===== src/rtl/pe_seq_ctrl.sv =====
`default_nettype none
// ============================================================================
// Module   : pe_seq_ctrl
// Brief    : Run-time programmable phase sequencer for a processing element.
//            Walks LOAD -> COMPUTE -> (TRANSMIT -> SHIFT -> COMPUTE)* -> OUTPUT,
//            drives instruction-ROM addressing, data-memory shift strobes and
//            ready/valid forwarding of ALU results.
// Revision : 1.0 - initial release
// ============================================================================
module pe_seq_ctrl #(
  parameter int DATA_WIDTH    = 16,
  parameter int IM_ADDR_WIDTH = 8,
  parameter int CNT_WIDTH     = 8,
  parameter int ITER_WIDTH    = 7,
  parameter int SHIFT_LAT     = 3
) (
  input  logic                     clk,
  input  logic                     rst,
  input  logic                     cfg_v,
  input  logic [CNT_WIDTH-1:0]     cfg_load_num,
  input  logic [CNT_WIDTH-1:0]     cfg_inst_num,
  input  logic [CNT_WIDTH-1:0]     cfg_tx_num,
  input  logic [CNT_WIDTH-1:0]     cfg_reg_num,
  input  logic [CNT_WIDTH-1:0]     cfg_alpha_num,
  input  logic [ITER_WIDTH-1:0]    cfg_iter_num,
  input  logic                     din_pe_v,
  input  logic [2*DATA_WIDTH-1:0]  alu_d,
  input  logic                     dout_tx_rdy,
  input  logic                     dout_pe_rdy,
  output logic                     load_v,
  output logic                     cmpt_v,
  output logic                     tx_v,
  output logic                     shift_v,
  output logic                     output_v,
  output logic [IM_ADDR_WIDTH-1:0] inst_addr,
  output logic                     inst_v,
  output logic                     dout_shift_v,
  output logic                     dout_tx_v,
  output logic                     dout_pe_v,
  output logic [2*DATA_WIDTH-1:0]  dout_tx,
  output logic [2*DATA_WIDTH-1:0]  dout_pe,
  output logic [ITER_WIDTH-1:0]    iter_idx,
  output logic                     busy,
  output logic                     done,
  output logic                     cfg_err
);

  typedef enum logic [2:0] {
    S_IDLE     = 3'd0,
    S_LOAD     = 3'd1,
    S_COMPUTE  = 3'd2,
    S_TRANSMIT = 3'd3,
    S_SHIFT    = 3'd4,
    S_OUTPUT   = 3'd5
  } state_t;

  localparam logic [CNT_WIDTH-1:0]     CNT_ONE  = CNT_WIDTH'(1);
  localparam logic [ITER_WIDTH-1:0]    ITER_ONE = ITER_WIDTH'(1);
  localparam logic [IM_ADDR_WIDTH-1:0] ADDR_ONE = IM_ADDR_WIDTH'(1);

  state_t                   state, state_nxt;
  logic [CNT_WIDTH-1:0]     cnt, cnt_nxt;
  logic [ITER_WIDTH-1:0]    iter_nxt;
  logic [IM_ADDR_WIDTH-1:0] addr_nxt;
  logic                     done_nxt;

  logic [CNT_WIDTH-1:0]     load_num, inst_num, tx_num, reg_num, alpha_num;
  logic [ITER_WIDTH-1:0]    iter_num;
  logic [2*DATA_WIDTH-1:0]  alu_r;

  logic cfg_take, cfg_bad, err_eff, start, stall;

  assign cfg_take = cfg_v && (state == S_IDLE);
  assign cfg_bad  = (cfg_load_num == '0) || (cfg_inst_num == '0) || (cfg_iter_num == '0);
  // A same-cycle config decides whether the start is allowed, since it is
  // the config the run will use.
  assign err_eff  = cfg_take ? cfg_bad : cfg_err;
  assign start    = (state == S_IDLE) && din_pe_v && !err_eff;

  // Phase strobes are pure decodes of the registered state.
  assign load_v   = (state == S_LOAD);
  assign cmpt_v   = (state == S_COMPUTE);
  assign tx_v     = (state == S_TRANSMIT);
  assign shift_v  = (state == S_SHIFT);
  assign output_v = (state == S_OUTPUT);
  assign busy     = (state != S_IDLE);

  assign dout_tx_v = tx_v;
  assign dout_pe_v = output_v;
  assign dout_tx   = tx_v     ? alu_r : '0;
  assign dout_pe   = output_v ? alu_r : '0;
  assign stall     = (tx_v && !dout_tx_rdy) || (output_v && !dout_pe_rdy);

  // Shadow configuration; bad configs leave the previous values in place.
  always_ff @(posedge clk) begin
    if (rst) begin
      load_num  <= CNT_ONE;
      inst_num  <= CNT_ONE;
      tx_num    <= CNT_ONE;
      reg_num   <= CNT_ONE;
      alpha_num <= CNT_ONE;
      iter_num  <= ITER_ONE;
      cfg_err   <= 1'b0;
    end else if (cfg_take) begin
      if (cfg_bad) begin
        cfg_err <= 1'b1;
      end else begin
        load_num  <= cfg_load_num;
        inst_num  <= cfg_inst_num;
        tx_num    <= cfg_tx_num;
        reg_num   <= cfg_reg_num;
        alpha_num <= cfg_alpha_num;
        iter_num  <= cfg_iter_num;
        cfg_err   <= 1'b0;
      end
    end
  end

  // Sequencer state, phase counter, iteration index and ROM address.
  always_ff @(posedge clk) begin
    if (rst) begin
      state     <= S_IDLE;
      cnt       <= '0;
      iter_idx  <= '0;
      inst_addr <= '0;
      done      <= 1'b0;
    end else begin
      state     <= state_nxt;
      cnt       <= cnt_nxt;
      iter_idx  <= iter_nxt;
      inst_addr <= addr_nxt;
      done      <= done_nxt;
    end
  end

  // Next-state logic: cnt counts cycles (or accepted beats) in the current phase.
  always_comb begin
    state_nxt = state;
    cnt_nxt   = cnt;
    iter_nxt  = iter_idx;
    addr_nxt  = '0;
    done_nxt  = 1'b0;
    case (state)
      S_IDLE: begin
        if (start) begin
          state_nxt = S_LOAD;
          cnt_nxt   = '0;
          iter_nxt  = '0;
        end
      end
      S_LOAD: begin
        if (cnt == load_num - CNT_ONE) begin
          state_nxt = S_COMPUTE;
          cnt_nxt   = '0;
        end else begin
          cnt_nxt = cnt + CNT_ONE;
        end
      end
      S_COMPUTE: begin
        if (cnt == inst_num - CNT_ONE) begin
          cnt_nxt = '0;
          if (iter_idx == iter_num - ITER_ONE) begin
            if (alpha_num == '0) begin
              state_nxt = S_IDLE;
              done_nxt  = 1'b1;
            end else begin
              state_nxt = S_OUTPUT;
            end
          end else if (tx_num != '0) begin
            state_nxt = S_TRANSMIT;
          end else if (reg_num != '0) begin
            state_nxt = S_SHIFT;
          end else begin
            // Back-to-back pass: address restarts from 0.
            state_nxt = S_COMPUTE;
            iter_nxt  = iter_idx + ITER_ONE;
          end
        end else begin
          cnt_nxt  = cnt + CNT_ONE;
          addr_nxt = inst_addr + ADDR_ONE;
        end
      end
      S_TRANSMIT: begin
        if (dout_tx_rdy) begin
          if (cnt == tx_num - CNT_ONE) begin
            cnt_nxt = '0;
            if (reg_num != '0) begin
              state_nxt = S_SHIFT;
            end else begin
              state_nxt = S_COMPUTE;
              iter_nxt  = iter_idx + ITER_ONE;
            end
          end else begin
            cnt_nxt = cnt + CNT_ONE;
          end
        end
      end
      S_SHIFT: begin
        if (cnt == reg_num - CNT_ONE) begin
          state_nxt = S_COMPUTE;
          cnt_nxt   = '0;
          iter_nxt  = iter_idx + ITER_ONE;
        end else begin
          cnt_nxt = cnt + CNT_ONE;
        end
      end
      S_OUTPUT: begin
        if (dout_pe_rdy) begin
          if (cnt == alpha_num - CNT_ONE) begin
            state_nxt = S_IDLE;
            cnt_nxt   = '0;
            done_nxt  = 1'b1;
          end else begin
            cnt_nxt = cnt + CNT_ONE;
          end
        end
      end
      default: begin
        state_nxt = S_IDLE;
        cnt_nxt   = '0;
      end
    endcase
  end

  // ALU capture register (frozen while a handshake is stalled) and ROM valid.
  always_ff @(posedge clk) begin
    if (rst) begin
      alu_r  <= '0;
      inst_v <= 1'b0;
    end else begin
      if (!stall) begin
        alu_r <= alu_d;
      end
      inst_v <= cmpt_v;
    end
  end

  // Shift-valid delay line matching the data-memory read latency.
  generate
    if (SHIFT_LAT == 0) begin : g_lat0
      assign dout_shift_v = shift_v;
    end else if (SHIFT_LAT == 1) begin : g_lat1
      logic shift_dly;
      // Single-stage delay.
      always_ff @(posedge clk) begin
        if (rst) shift_dly <= 1'b0;
        else     shift_dly <= shift_v;
      end
      assign dout_shift_v = shift_dly;
    end else begin : g_latn
      logic [SHIFT_LAT-1:0] shift_dly;
      // Multi-stage delay, oldest sample in the MSB.
      always_ff @(posedge clk) begin
        if (rst) shift_dly <= '0;
        else     shift_dly <= {shift_dly[SHIFT_LAT-2:0], shift_v};
      end
      assign dout_shift_v = shift_dly[SHIFT_LAT-1];
    end
  endgenerate

endmodule
`default_nettype wire


===== config.mk =====
export PLATFORM = ihp-sg13g2
export DESIGN_NAME = pe_seq_ctrl
export DESIGN_NICKNAME = d
export VERILOG_FILES = /design/src/rtl/pe_seq_ctrl.sv
export SDC_FILE = /design/constraint.sdc
export NUM_CORES = 1
export LEC_CHECK = 0
export ABC_AREA = 1
export BUFFER_PORTS_ARGS = -buffer_cell sg13g2_buf_2
export CORE_MARGIN = 22
export CORE_UTILIZATION = 53
export CTS_CLUSTER_SIZE = 5
export DETAILED_ROUTE_END_ITERATION = 10
export GPL_ROUTABILITY_DRIVEN = 0
export HOLD_SLACK_MARGIN = 0.02
export PLACE_DENSITY = 0.8
export SYNTH_ARGS = -nofsm -noshare
export SYNTH_HDL_FRONTEND = slang
export SYNTH_SLANG_ARGS = --single-unit

===== constraint.sdc =====
create_clock -name clk -period 2 [get_ports clk]
set_input_delay 0.2 -clock clk [delete_from_list [all_inputs] [get_ports clk]]
set_output_delay 0.2 -clock clk [all_outputs]
set_load 0.005 [all_outputs]

# After elaboration in Yosys (flattened, before gate mapping)
# Cells that the tools add are included.
# op_classes
addsub	9
multipliers	0
div	0
n_lt_le_gt_ge	0
n_eq_ne	21
shifts	0
mux	41
bitwise	2
reduce_logical	25
# op_table
op	count
2-to-1 mux 32 bit	2
2-to-1 mux 8 bit	8
2-to-1 mux 7 bit	8
case mux 8 bit (6 select lines)	1
equality test 8 bit	5
subtractor 8 x 1 -> 8 bit, second input constant	5
2-to-1 mux 3 bit	12
case mux 7 bit (4 select lines)	1
logical NOT 8 bit	3
case mux 3 bit (6 select lines)	1
adder 8 x 1 -> 8 bit, second input constant	2
AND reduction 8 bit	2
nonzero test 8 bit	2
inequality test 2 x 1 -> 1 bit, second input constant	5
inequality test 2 bit, second input constant	5
adder 7 x 1 -> 7 bit, second input constant	1
equality test 7 bit	1
logical NOT 7 bit	1
2-to-1 mux 1 bit	7
subtractor 7 x 1 -> 7 bit, second input constant	1
equality test 3 x 2 -> 1 bit, second input constant	2
equality test 3 bit, second input constant	2
logical AND 1 bit	5
nonzero test 4 bit	1
other kinds (10)	15
# totals
ff_bits	111
latch_bits	0
mem_bits_rw	0
mem_bits_ro	0
inputBits	85
out_inout_bits	91
word_cells	113
memories	0

# Logic depth before layout (Yosys ltp)
# Gate-level depths: netlist of the first run.
# logic_depth
word_depth	8
depth_mapped	18
ltp_nobuf	18

# Least setup slack after synthesis of the first run
# No wires, ideal clock.
# synth_timing
path_kind	reg-to-reg
start	register reg_num[1]
end	register iter_idx[2]
setup_ns	0.119
arrival_time_ns	1.404
required_time_ns	1.881
setup_slack_ns	0.477
stages_incl_launch_ff	12
path_buffers	1
synth_period_minus_slack_ns	1.523
path_cell_list	dfrbpq_1 nor2_2 nand3_1 nor2_2 nand4_1 o21ai_1 nand3_1 nor2_2 nand3_1 buf_4 nand2_2 nor2b_2
# synth_between
elab_chain_len	6
word_cells_on_any_way	12
cone_classes	add/sub: 1; eq/ne: 2; mux: 7; reduce/logical: 2
# synth_lines
item	line_no	rtl
start: declaration	67	logic [CNT_WIDTH-1:0] load_num, inst_num, tx_num, reg_num, alpha_num;
start signal: assignment	111	reg_num <= cfg_reg_num;
branches (longest 6 deep; another with subtractor 8 x 1 -> 8 bit)	--	
end signal: assignment	130	iter_idx <= iter_nxt;
end: declaration	42	output logic [ITER_WIDTH-1:0] iter_idx,
# Several ways; the timed one is not identified. The select of a mux whose other input is x is not followed.
# A chain may end at the register's enable or synchronous reset.

# Final worst setup path of the first run
# layout_timing
start	register state[0]
end	register state[2]
# layout_between
elab_chain_len	7
word_cells_on_any_way	21
cone_classes	eq/ne: 13; mux: 2; reduce/logical: 6
# layout_lines
item	line_no	rtl
start: declaration	61	state_t state, state_nxt;
start signal: assignment	128	state <= state_nxt;
logical NOT 3 bit	73, 78, 143	
logical AND 1 bit	73	assign cfg_take = cfg_v && (state == S_IDLE);
2-to-1 mux 1 bit	77	assign err_eff = cfg_take ? cfg_bad : cfg_err;
logical NOT 1 bit	78	assign start = (state == S_IDLE) && din_pe_v && !err_eff;
logical AND 1 bit	78	
inequality test 2 bit (no line)	--	
AND reduction 8 bit (no line)	--	
# Several ways; a longest one is shown, not always the timed one.

==> flow_summary_export.csv, run 1 <==
group,metric,value,unit
pwr,internal_power,0.00561,W
worst_setup_path,endpoint_kind,"register",
cts,clock-sinks,111,
flow_run,drv_cap,0,
worst_setup_path,crit_path_frequent_cell,"nand2_1",
finish,syn_to_final_growth,27.4,%
pwr,p_clk_frac,0.236,
logic_synthesis,synth-compound-area-share,0.135,
finish,drive_gt1_frac,0.183,
pwr,power_frac_comb,0.284,
worst_setup_path,arrival,1.99,ns
pwr,powerDensity,508,nW/µm²
hold_path,hold_path_class,"primary input to register",
pwr,power.leakage,511,nW
logic_synthesis,ys_seq_area_frac,0.457,
die,well_tap_count,0,
placed_design,dpl.hpwl,21.6,mm
placed_design,dp_cells,1190,
logic_synthesis,synth_comb_area_leader,"simple AND/OR/NAND/NOR gates",
timing,setup-violations-final,0,
global_route,first_global_vias,6282,
global_route,grt_first_pass_wirelength,40.5,mm
timing,hold_viol,0,
detailed_routing,first_pass_iters,4,
timing,fmax,0.551,GHz
die,die_h,194,µm
finish,num_antenna_cells,0,
logic_synthesis,postSynthAreaPerCell,13.4,µm²
cts,cts_buffers,17,
finish,fin_cells,1213,
pwr,peakVddDrop,17600,µV
die,die_x,194,µm
pwr,switching_share,0.272,
timing,drv_fanout,1,
outcome,failed_checks,"max-fanout violations",
global_route,grt_usage,0.0956,
logic_synthesis,synth.distinct_cells,26,
detailed_routing,vias,6199,
placed_design,place_area,14400,µm²
cts,cts_tree,"done",
logic_synthesis,synthSimpleGateAreaFrac,0.263,
finish,design_area,15200,µm²
worst_setup_path,r2r_start,"state[0]",
die,core_region_area,22100,µm²
cts,clock_latency,0.30,ns
finish,nNetsFinal,1299,
worst_setup_path,critPathLaunch,"state[0]",
cts,root_buffer,"buf_8",
timing,period_minus_slack,1.82,ns
cts,clockBufferDepth,2,
worst_setup_path,crit_buf_inv,3,
detailed_routing,drt-vias-per-instance,5.11,
die,start_util,0.539,
global_route,overflow,0,
logic_synthesis,synth.area.mux_share,0,
logic_synthesis,netlist_area,11900,µm²
logic_synthesis,synth_seq_cells,111,
timing,finalMaxSlewViolations,0,
hold_path,min_from,"cfg_load_num[3]",
logic_synthesis,postSynthCellCount,891,
worst_setup_path,max_stage_delay,0.19,ns
logic_synthesis,yosys.area_share.xor_xnor,0.0610,
detailed_routing,routedWlPerCell,21.7,µm
detailed_routing,detail-route-antenna-nets,0,
worst_setup_path,crit_chain,"inv_1 -> nand2_2 -> nor2_2 -> nand2_1 -> a21oi_1 -> nand3_1 -> nand2_1 -> nand2_1 -> a21oi_2 -> buf_8 -> nand2_1 -> nor2_2 -> nand2_2 -> inv_2 -> nor2_1 -> nor2_1",
cts,htree_levels,4,
global_route,grt_max_degree,17,
cts,cts_hold_buffers,0,
detailed_routing,drt_iter0_drc,282,
timing,fin_skew,0.00372,ns
timing,post-route-period-util,0.908,
pwr,p_sw,0.00210,W
worst_setup_path,path_class,"register to register",
timing,max_slew_margin,0.838,
detailed_routing,totalWireLength,26.3,mm
worst_setup_path,critPathTopFamily,"simple AND/OR/NAND/NOR gates",
worst_setup_path,start_kind,"register",
logic_synthesis,ys_warn_count,1,
worst_setup_path,crit_required,2.18,ns
die,pin_count,176,
placed_design,io_buffer_count,175,
worst_setup_path,worst_path_max_delay_cell,"dfrbpq_1",
timing,tightest_slew,0.407,ns
cts,cts.reportedPaths.clkPinSlew,0.03,ns
die,die_area,37600,µm²
pwr,seq_power_share,0.480,
detailed_routing,drc_errors,0,
worst_setup_path,cp_max_fo,8,
die,num_rows,39,
outcome,status,"finished with violations",
global_route,antenna_found_initial,0,
-- cells by family after synthesis --
kind of cell    Yosys count
compound gates          176
xor+xnor                 50
buf+inv                 160
flops                   111
other cells               1
simple gates            393
-- tightest hold or removal path, cell delays in order --
cell and delay [ns]:
buf_2 0.06, nand2_1 0.04, a21oi_1 0.05
-- worst paths after layout --
check,to,slack [ns],cells after the start
min reg2reg,g_latn.shift_dly[2],0.26,1
max reg2reg,state[2],0.18,16
min,load_num[3],0.09,3
max,state[2],0.18,16
-- flip-flops by register name (all words and copies together) (netlist names) --
signal,flops
iter_num,7
alu_r,32
cnt,8
state,3
done,1
alpha_num,8
tx_num,8
g_latn.shift_dly,3
inst_addr,8
iter_idx,7
reg_num,8
inst_v,1
inst_num,8
cfg_err,1
load_num,8
-- cells in the mapped netlist --
library cell	number	share of area
a21oi_1	88	0.067
a21oi_2	1	0.0012
a221oi_1	1	0.0012
and2_1	2	0.0015
buf_1	40	0.024
buf_4	1	0.0012
buf_8	2	0.0040
dfrbpq_1	111	0.46
inv_1	116	0.053
inv_2	1	0.00061
nand2_1	138	0.084
nand2_2	12	0.011
nand2b_1	5	0.0038
nand3_1	44	0.034
nand3b_1	1	0.0011
nand4_1	6	0.0055
nor2_1	141	0.086
nor2_2	5	0.0046
nor2b_1	11	0.0084
nor2b_2	7	0.0075
nor3_1	17	0.013
nor4_1	4	0.0037
o21ai_1	86	0.066
tiehi	1	0.00061
xnor2_1	45	0.055
xor2_1	5	0.0061
-- repair_timing --
| action | 4_1_cts | 5_1_grt |
|---|---|---|
| setup endpoints to repair | 0 | 12 |
| setup buffers | 0 | 5 |
| gates resized for setup | 0 | 2 |
-- power groups by stage --
stage / clock, W / combinational (W) / sequential (W)
6_report: 0.00182 / 0.00219 / 0.00370
5_1_grt: 0.00194 / 0.00248 / 0.00373
4_1_cts: 0.00185 / 0.00214 / 0.00370
3_5_place_dp: 0 / 0.00212 / 0.00373
3_3_place_gp: 0 / 0.00208 / 0.00372
2_1_floorplan: 0 / 0.00160 / 0.00367
-- cells in the final DEF, fill, tap and decap left out --
cell type | synthesis | routed
a21oi_1 | 88 | 88
a21oi_2 | 1 | 1
a221oi_1 | 1 | 1
and2_1 | 2 | 2
buf_1 | 40 | 59
buf_16 | 0 | 16
buf_2 | 0 | 177
buf_8 | 2 | 2
dfrbpq_1 | 111 | 111
inv_1 | 116 | 117
inv_2 | 1 | 1
nand2_1 | 138 | 138
nand2_2 | 12 | 12
nand2b_1 | 5 | 5
nand3_1 | 44 | 44
nand3b_1 | 1 | 1
nand4_1 | 6 | 6
nor2_1 | 141 | 141
nor2_2 | 5 | 5
nor2b_1 | 11 | 11
nor2b_2 | 7 | 7
nor3_1 | 17 | 16
nor3_2 | 0 | 1
nor4_1 | 4 | 4
o21ai_1 | 86 | 86
tiehi | 1 | 111
xnor2_1 | 45 | 45
xor2_1 | 5 | 5
-- area by class of cell --
cell class | count | area [µm²]
clock inverter | 1 | 5.44
multi-input combinational | 619 | 5480
sequential | 111 | 5440
tie | 111 | 806
timing repair buffer | 237 | 2060
fill | 1146 | 6910
clock buffer | 17 | 749
inverter | 117 | 639
-- layer usage --
layer	vias to the layer above	wire, µm	GRT usage
Metal4	0	656	0.000969
Metal5	-	0	0
Metal2	2636	13200	0.228
Metal3	109	12500	0.161
Metal1	3454	-	-
-- through the flow --
stage	utilization	setup TNS, ns	total power [W]	hold WS (ns)	setup WS [ns]
after floorplan	-	0	0.00527	0.246	0.477
after global placement	0.650	0	0.00579	0.249	0.216
after detailed placement	0.650	0	0.00585	0.250	0.166
after CTS	0.684	0	0.00769	0.0693	0.103
after global routing	0.687	-0.0453	0.00815	0.0744	-0.0198
final	0.687	0	0.00771	0.0936	0.185
No activity file was read; power rests on OpenSTA's default activity.
==> run 2: changes to the inputs <==
CORE_UTILIZATION = 35   (was 53)
CTS_BUF_LIST = sg13g2_buf_4 sg13g2_buf_8   (was default)
PLACE_DENSITY = default   (was 0.8)
==> flow_summary_export.csv, run 2 (synthesis gave the netlist of run 1 again) <==
group,metric,value,unit
global_route,metal4_usage,0.000596,
global_route,antenna_found_initial,0,
timing,post-route-period-util,0.903,
timing,hold_slack,0.156,ns
finish,drive_gt1_frac,0.187,
placed_design,dp_cells,1197,
hold_path,hold_path_class,"primary input to register",
worst_setup_path,r2r-end,"state[0]",
worst_setup_path,path_class,"register to register",
worst_setup_path,arrival,1.93,ns
timing,setup-violations-final,0,
finish,layout_common_cells,"buf_2, nor2_1, nand2_1",
global_route,grt_usage,0.0723,
cts,cts_buffers,17,
outcome,status,"finished with violations",
finish,syn_to_final_growth,25.1,%
die,die_x,228,µm
timing,fin_skew,0.00425,ns
timing,tightest_slew,0.380,ns
global_route,first_global_vias,6449,
global_route,grtUsagemetal3,0.125,
worst_setup_path,max_stage_delay,0.19,ns
worst_setup_path,r2r_start,"state[0]",
cts,cts_hold_buffers,0,
finish,final_core_util,0.445,
cts,cts_tree,"done",
cts,cts.reportedPaths.clkPinSlew,0.04,ns
detailed_routing,totalWireLength,27.7,mm
global_route,grt_max_degree,17,
timing,rsz0062_at_grt,"no",
detailed_routing,first_pass_iters,4,
worst_setup_path,crit_required,2.12,ns
timing,period_minus_slack,1.81,ns
placed_design,dpl.hpwl,23.4,mm
timing,drv_fanout,1,
finish,num_antenna_cells,0,
worst_setup_path,cp_max_fo,5,
global_route,grtUsagemetal2,0.168,
finish,top_register,"alu_r",
finish,fillers,2117,
detailed_routing,routedWlPerCell,22.7,µm
finish,multiInputGateArea,5470,µm²
timing,fmax,0.554,GHz
timing,fin_tns_setup,0,ns
die,pin_count,176,
cts,root_buffer,"buf_8",
die,start_util,0.356,
placed_design,io_buffer_count,175,
worst_setup_path,endpoint_kind,"register",
detailed_routing,drt_iter0_drc,236,
worst_setup_path,ff2ff_path_depth,16,
hold_path,hold_depth,3,
global_route,gr-max-usage-layer,"Metal2",
finish,largest_reg_flops,32,
worst_setup_path,reg2reg_slack,0.19,ns
finish,fin_cells,1222,
die,well_tap_count,0,
worst_setup_path,start_kind,"register",
pwr,power.leakage,1210,nW
worst_setup_path,worst_path_max_delay_cell,"dfrbpq_1",
timing,finalMaxSlewViolations,0,
cts,clock-sinks,111,
cts,htree_levels,4,
global_route,grt_first_pass_wirelength,42.5,mm
pwr,peakVddDrop,12700,µV
die,die_h,228,µm
hold_path,hold_end,"load_num[3]",
timing,max_slew_margin,0.848,
flow_run,drv_cap,0,
cts,clockBufferDepth,2,
pwr,p_total,0.00707,W
outcome,failed_checks,"max-fanout violations",
cts,clock_latency,0.24,ns
finish,layout_commonest_cell,"buf_2",
detailed_routing,drt-vias-per-instance,5.07,
detailed_routing,vias,6197,
finish,nNetsFinal,1308,
pwr,powerDensity,475,nW/µm²
worst_setup_path,crit_chain,"inv_1 -> nand2_2 -> nor2_2 -> nand2_2 -> a21oi_1 -> nand3_1 -> buf_4 -> nand2_1 -> nand2_1 -> a21oi_2 -> nand2_1 -> nor2_2 -> nand2_2 -> inv_2 -> nor2_1 -> nor2_1",
hold_path,min_from,"cfg_load_num[3]",
detailed_routing,drc_errors,0,
finish,regArea,5440,µm²
die,core_region_area,33400,µm²
detailed_routing,detail-route-antenna-nets,0,
timing,hold_viol,0,
die,num_rows,48,
global_route,overflow,0,
die,die_area,52200,µm²
[run 2: changes by cell type in the layout (fill, tap and decap cells not counted)]
cell	delta
buf_4	+1
nor3_2	-1
buf_8	+15
nor3_1	+1
nand2_2	+1
nand2_1	-1
buf_1	+2
buf_16	-16
buf_2	+7
[run 2: area by class of cell]
type | count | share of cell area
clock inverters | 1 | 0.000366
flip-flops and latches | 111 | 0.365
clock buffers | 17 | 0.0269
multi-input cells | 619 | 0.368
inverters | 117 | 0.0429
tie cells | 111 | 0.0541
repair buffers | 246 | 0.143
[run 2: metrics by stage]
stage                     worst slack, ns  instance area, µm²
after global placement             -0.335               14400
after floorplan                     0.477               12700
after CTS                          0.0647               14900
after detailed placement           -0.308               14400
final                               0.194               14900
after global routing              0.00461               14900
[run 2: power breakdown]
| part | total [W] | switching, W | internal, W |
|---|---|---|---|
| Clock | 0.00116 | 0.000532 | 0.000622 |
| Combinational | 0.00221 | 0.00132 | 0.000896 |
| Sequential | 0.00370 | 0.000178 | 0.00352 |
| Total | 0.00707 | 0.00203 | 0.00504 |
[run 2: what timing repair did]
| action | CTS | global route |
|---|---|---|
| gates resized for setup | 1 | 1 |
| endpoints found under the setup margin | 22 | 22 |
| setup buffers | 4 | 3 |
| gates cloned | 0 | 0 |
| pin swaps | 2 | 3 |
[run 2: how the worst max path moves through the flow]
stage	slack [ns]	cells after the start	endpoint	start
global route	0.005	14	iter_idx[4]	inst_num[1]
CTS	0.06	17	iter_idx[4]	state[0]
finish	0.19	16	state[0]	state[0]
detailed placement	-0.31	15	state[1]	state[0]
floorplan	0.48	11	iter_idx[2]	reg_num[1]
global placement	-0.34	15	state[1]	state[0]
[run 2: routing by layer]
layer,vias to the layer above,wire (µm)
Metal1,3463,-
Metal2,2634,13900
Metal3,98,13200
Metal4,2,557
Metal5,-,7
[run 2: worst max-delay path: cells and delay by family, from the launching register on]
| kind | cells | cell delay, ns |
|---|---|---|
| buf+inv | 3 | 0.24 |
| simple gates | 11 | 0.96 |
| flops | 1 | 0.19 |
| compound gates | 2 | 0.29 |
==> run 3: changes to the inputs <==
REMOVE_ABC_BUFFERS = 1   (was default)
==> flow_summary_export.csv, run 3 (synthesis gave the netlist of run 1 again) <==
group,metric,value,unit
timing,drv_fanout,1,
finish,num_antenna_cells,0,
global_route,grt_first_pass_wirelength,42.0,mm
placed_design,dp_cells,1196,
finish,drive_gt1_frac,0.191,
die,die_x,228,µm
worst_setup_path,crit_buf_inv,7,
worst_setup_path,worst_path_max_delay_cell,"dfrbpq_1",
finish,nNetsFinal,1301,
finish,layout_common_cells,"buf_2, nor2_1, nand2_1",
timing,finalMaxSlewViolations,0,
worst_setup_path,start_kind,"register",
hold_path,hold_end,"load_num[3]",
worst_setup_path,reg2reg_slack,0.23,ns
cts,cts_buffers,17,
worst_setup_path,r2r-end,"iter_idx[5]",
global_route,first_global_vias,6472,
worst_setup_path,max_stage_delay,0.21,ns
cts,htree_levels,4,
detailed_routing,first_pass_iters,4,
cts,clock_latency,0.24,ns
pwr,power.leakage,1210,nW
worst_setup_path,path_class,"register to output port",
cts,cts_hold_buffers,0,
outcome,status,"finished with violations",
hold_path,hold_path_class,"primary input to register",
hold_path,min_from,"cfg_load_num[3]",
placed_design,place_area,14400,µm²
detailed_routing,drt_iter0_drc,260,
global_route,grt_usage,0.0709,
timing,fmax,0.565,GHz
finish,fin_cells,1215,
cts,clock-sinks,111,
pwr,p_total,0.00703,W
cts,cts.reportedPaths.clkPinSlew,0.03,ns
detailed_routing,drt-vias-per-instance,5.04,
worst_setup_path,critPathTopFamily,"buffers and inverters",
worst_setup_path,crit_chain,"inv_1 -> nor2_1 -> inv_1 -> nor2_1 -> buf_1 -> inv_1 -> buf_1 -> buf_1 -> nor2_1 -> buf_2",
die,start_util,0.356,
finish,design_area,14900,µm²
finish,syn_to_final_growth,24.9,%
cts,cts_tree,"done",
cts,clockBufferDepth,2,
die,die_area,52200,µm²
worst_setup_path,crit_required,1.80,ns
flow_run,drv_cap,0,
placed_design,io_buffer_count,175,
timing,period_minus_slack,1.77,ns
die,pin_count,176,
worst_setup_path,cp_max_fo,8,
timing,max_slew_margin,0.831,
placed_design,dpl.hpwl,22.9,mm
detailed_routing,routedWlPerCell,22.4,µm
die,die_h,228,µm
cts,root_buffer,"buf_8",
die,num_rows,48,
hold_path,hold_depth,3,
pwr,peakVddDrop,8640,µV
timing,fin_skew,0.00446,ns
worst_setup_path,arrival,1.57,ns
finish,top_register,"alu_r",
finish,fillers,2139,
detailed_routing,vias,6126,
detailed_routing,totalWireLength,27.2,mm
outcome,failed_checks,"max-fanout violations",
timing,rsz0062_at_grt,"no",
global_route,antenna_found_initial,0,
timing,hold_viol,0,
worst_setup_path,ff2ff_path_depth,12,
detailed_routing,drc_errors,0,
die,core_region_area,33400,µm²
timing,setup-violations-final,0,
global_route,overflow,0,
worst_setup_path,r2r_start,"tx_num[1]",
worst_setup_path,endpoint_kind,"output port",
pwr,powerDensity,473,nW/µm²
detailed_routing,detail-route-antenna-nets,0,
timing,post-route-period-util,0.886,
global_route,grt_max_degree,17,
die,well_tap_count,0,
timing,tightest_slew,0.425,ns
finish,layout_commonest_cell,"buf_2",
finish,largest_reg_flops,32,
run 3: power by group:
group,switching [W],internal [W]
registers,0.000179,0.00352
clock network,0.000540,0.000622
logic,0.00128,0.000887
run 3: cell type report:
| cell class | instances | area (µm²) | area share |
|---|---|---|---|
| tie | 111 | 806 | 0.0542 |
| clock inverter | 1 | 5.44 | 0.000366 |
| clock buffer | 17 | 401 | 0.0270 |
| sequential | 111 | 5440 | 0.366 |
| timing repair buffer | 239 | 2100 | 0.141 |
| multi-input combinational | 619 | 5480 | 0.369 |
| inverter | 117 | 639 | 0.0429 |
run 3: worst max path at each step:
stage / start / end / slack, ns / cells after the start
6_report: state[1] / dout_tx[6] / 0.23 / 10
5_1_grt: iter_num[0] / iter_idx[6] / 0.003 / 12
4_1_cts: state[0] / iter_idx[0] / 0.15 / 15
3_5_place_dp: inst_num[0] / iter_idx[0] / 0.18 / 12
3_3_place_gp: inst_num[0] / iter_idx[4] / 0.23 / 14
2_1_floorplan: state[0] / cnt[0] / -1.34 / 10
run 3: layer usage:
metal / wire (µm) / vias up / global-route usage
Metal1: - / 3436 / -
Metal4: 683 / 0 / 0
Metal3: 12600 / 84 / 0.119
Metal2: 13900 / 2606 / 0.169
Metal5: 0 / - / 0
run 3: repair_timing:
action,CTS,global route
resized for setup,0,5
setup buffers,0,1
setup endpoints to repair,0,11
run 3: tightest hold or removal path: cells and delay by family:
| family | cells | cell delay, ns |
|---|---|---|
| compound gates | 1 | 0.05 |
| buf+inv | 1 | 0.06 |
| simple gates | 1 | 0.04 |
run 3: through the flow:
step,hold slack (ns),utilization,setup slack [ns],setup TNS (ns)
final,0.147,0.445,0.229,0
after global routing,0.129,0.445,0.00326,0
after CTS,0.121,0.444,0.153,0
after detailed placement,0.248,0.432,0.176,0
after global placement,0.252,0.432,0.226,0
after floorplan,0.243,-,-1.34,-90.00
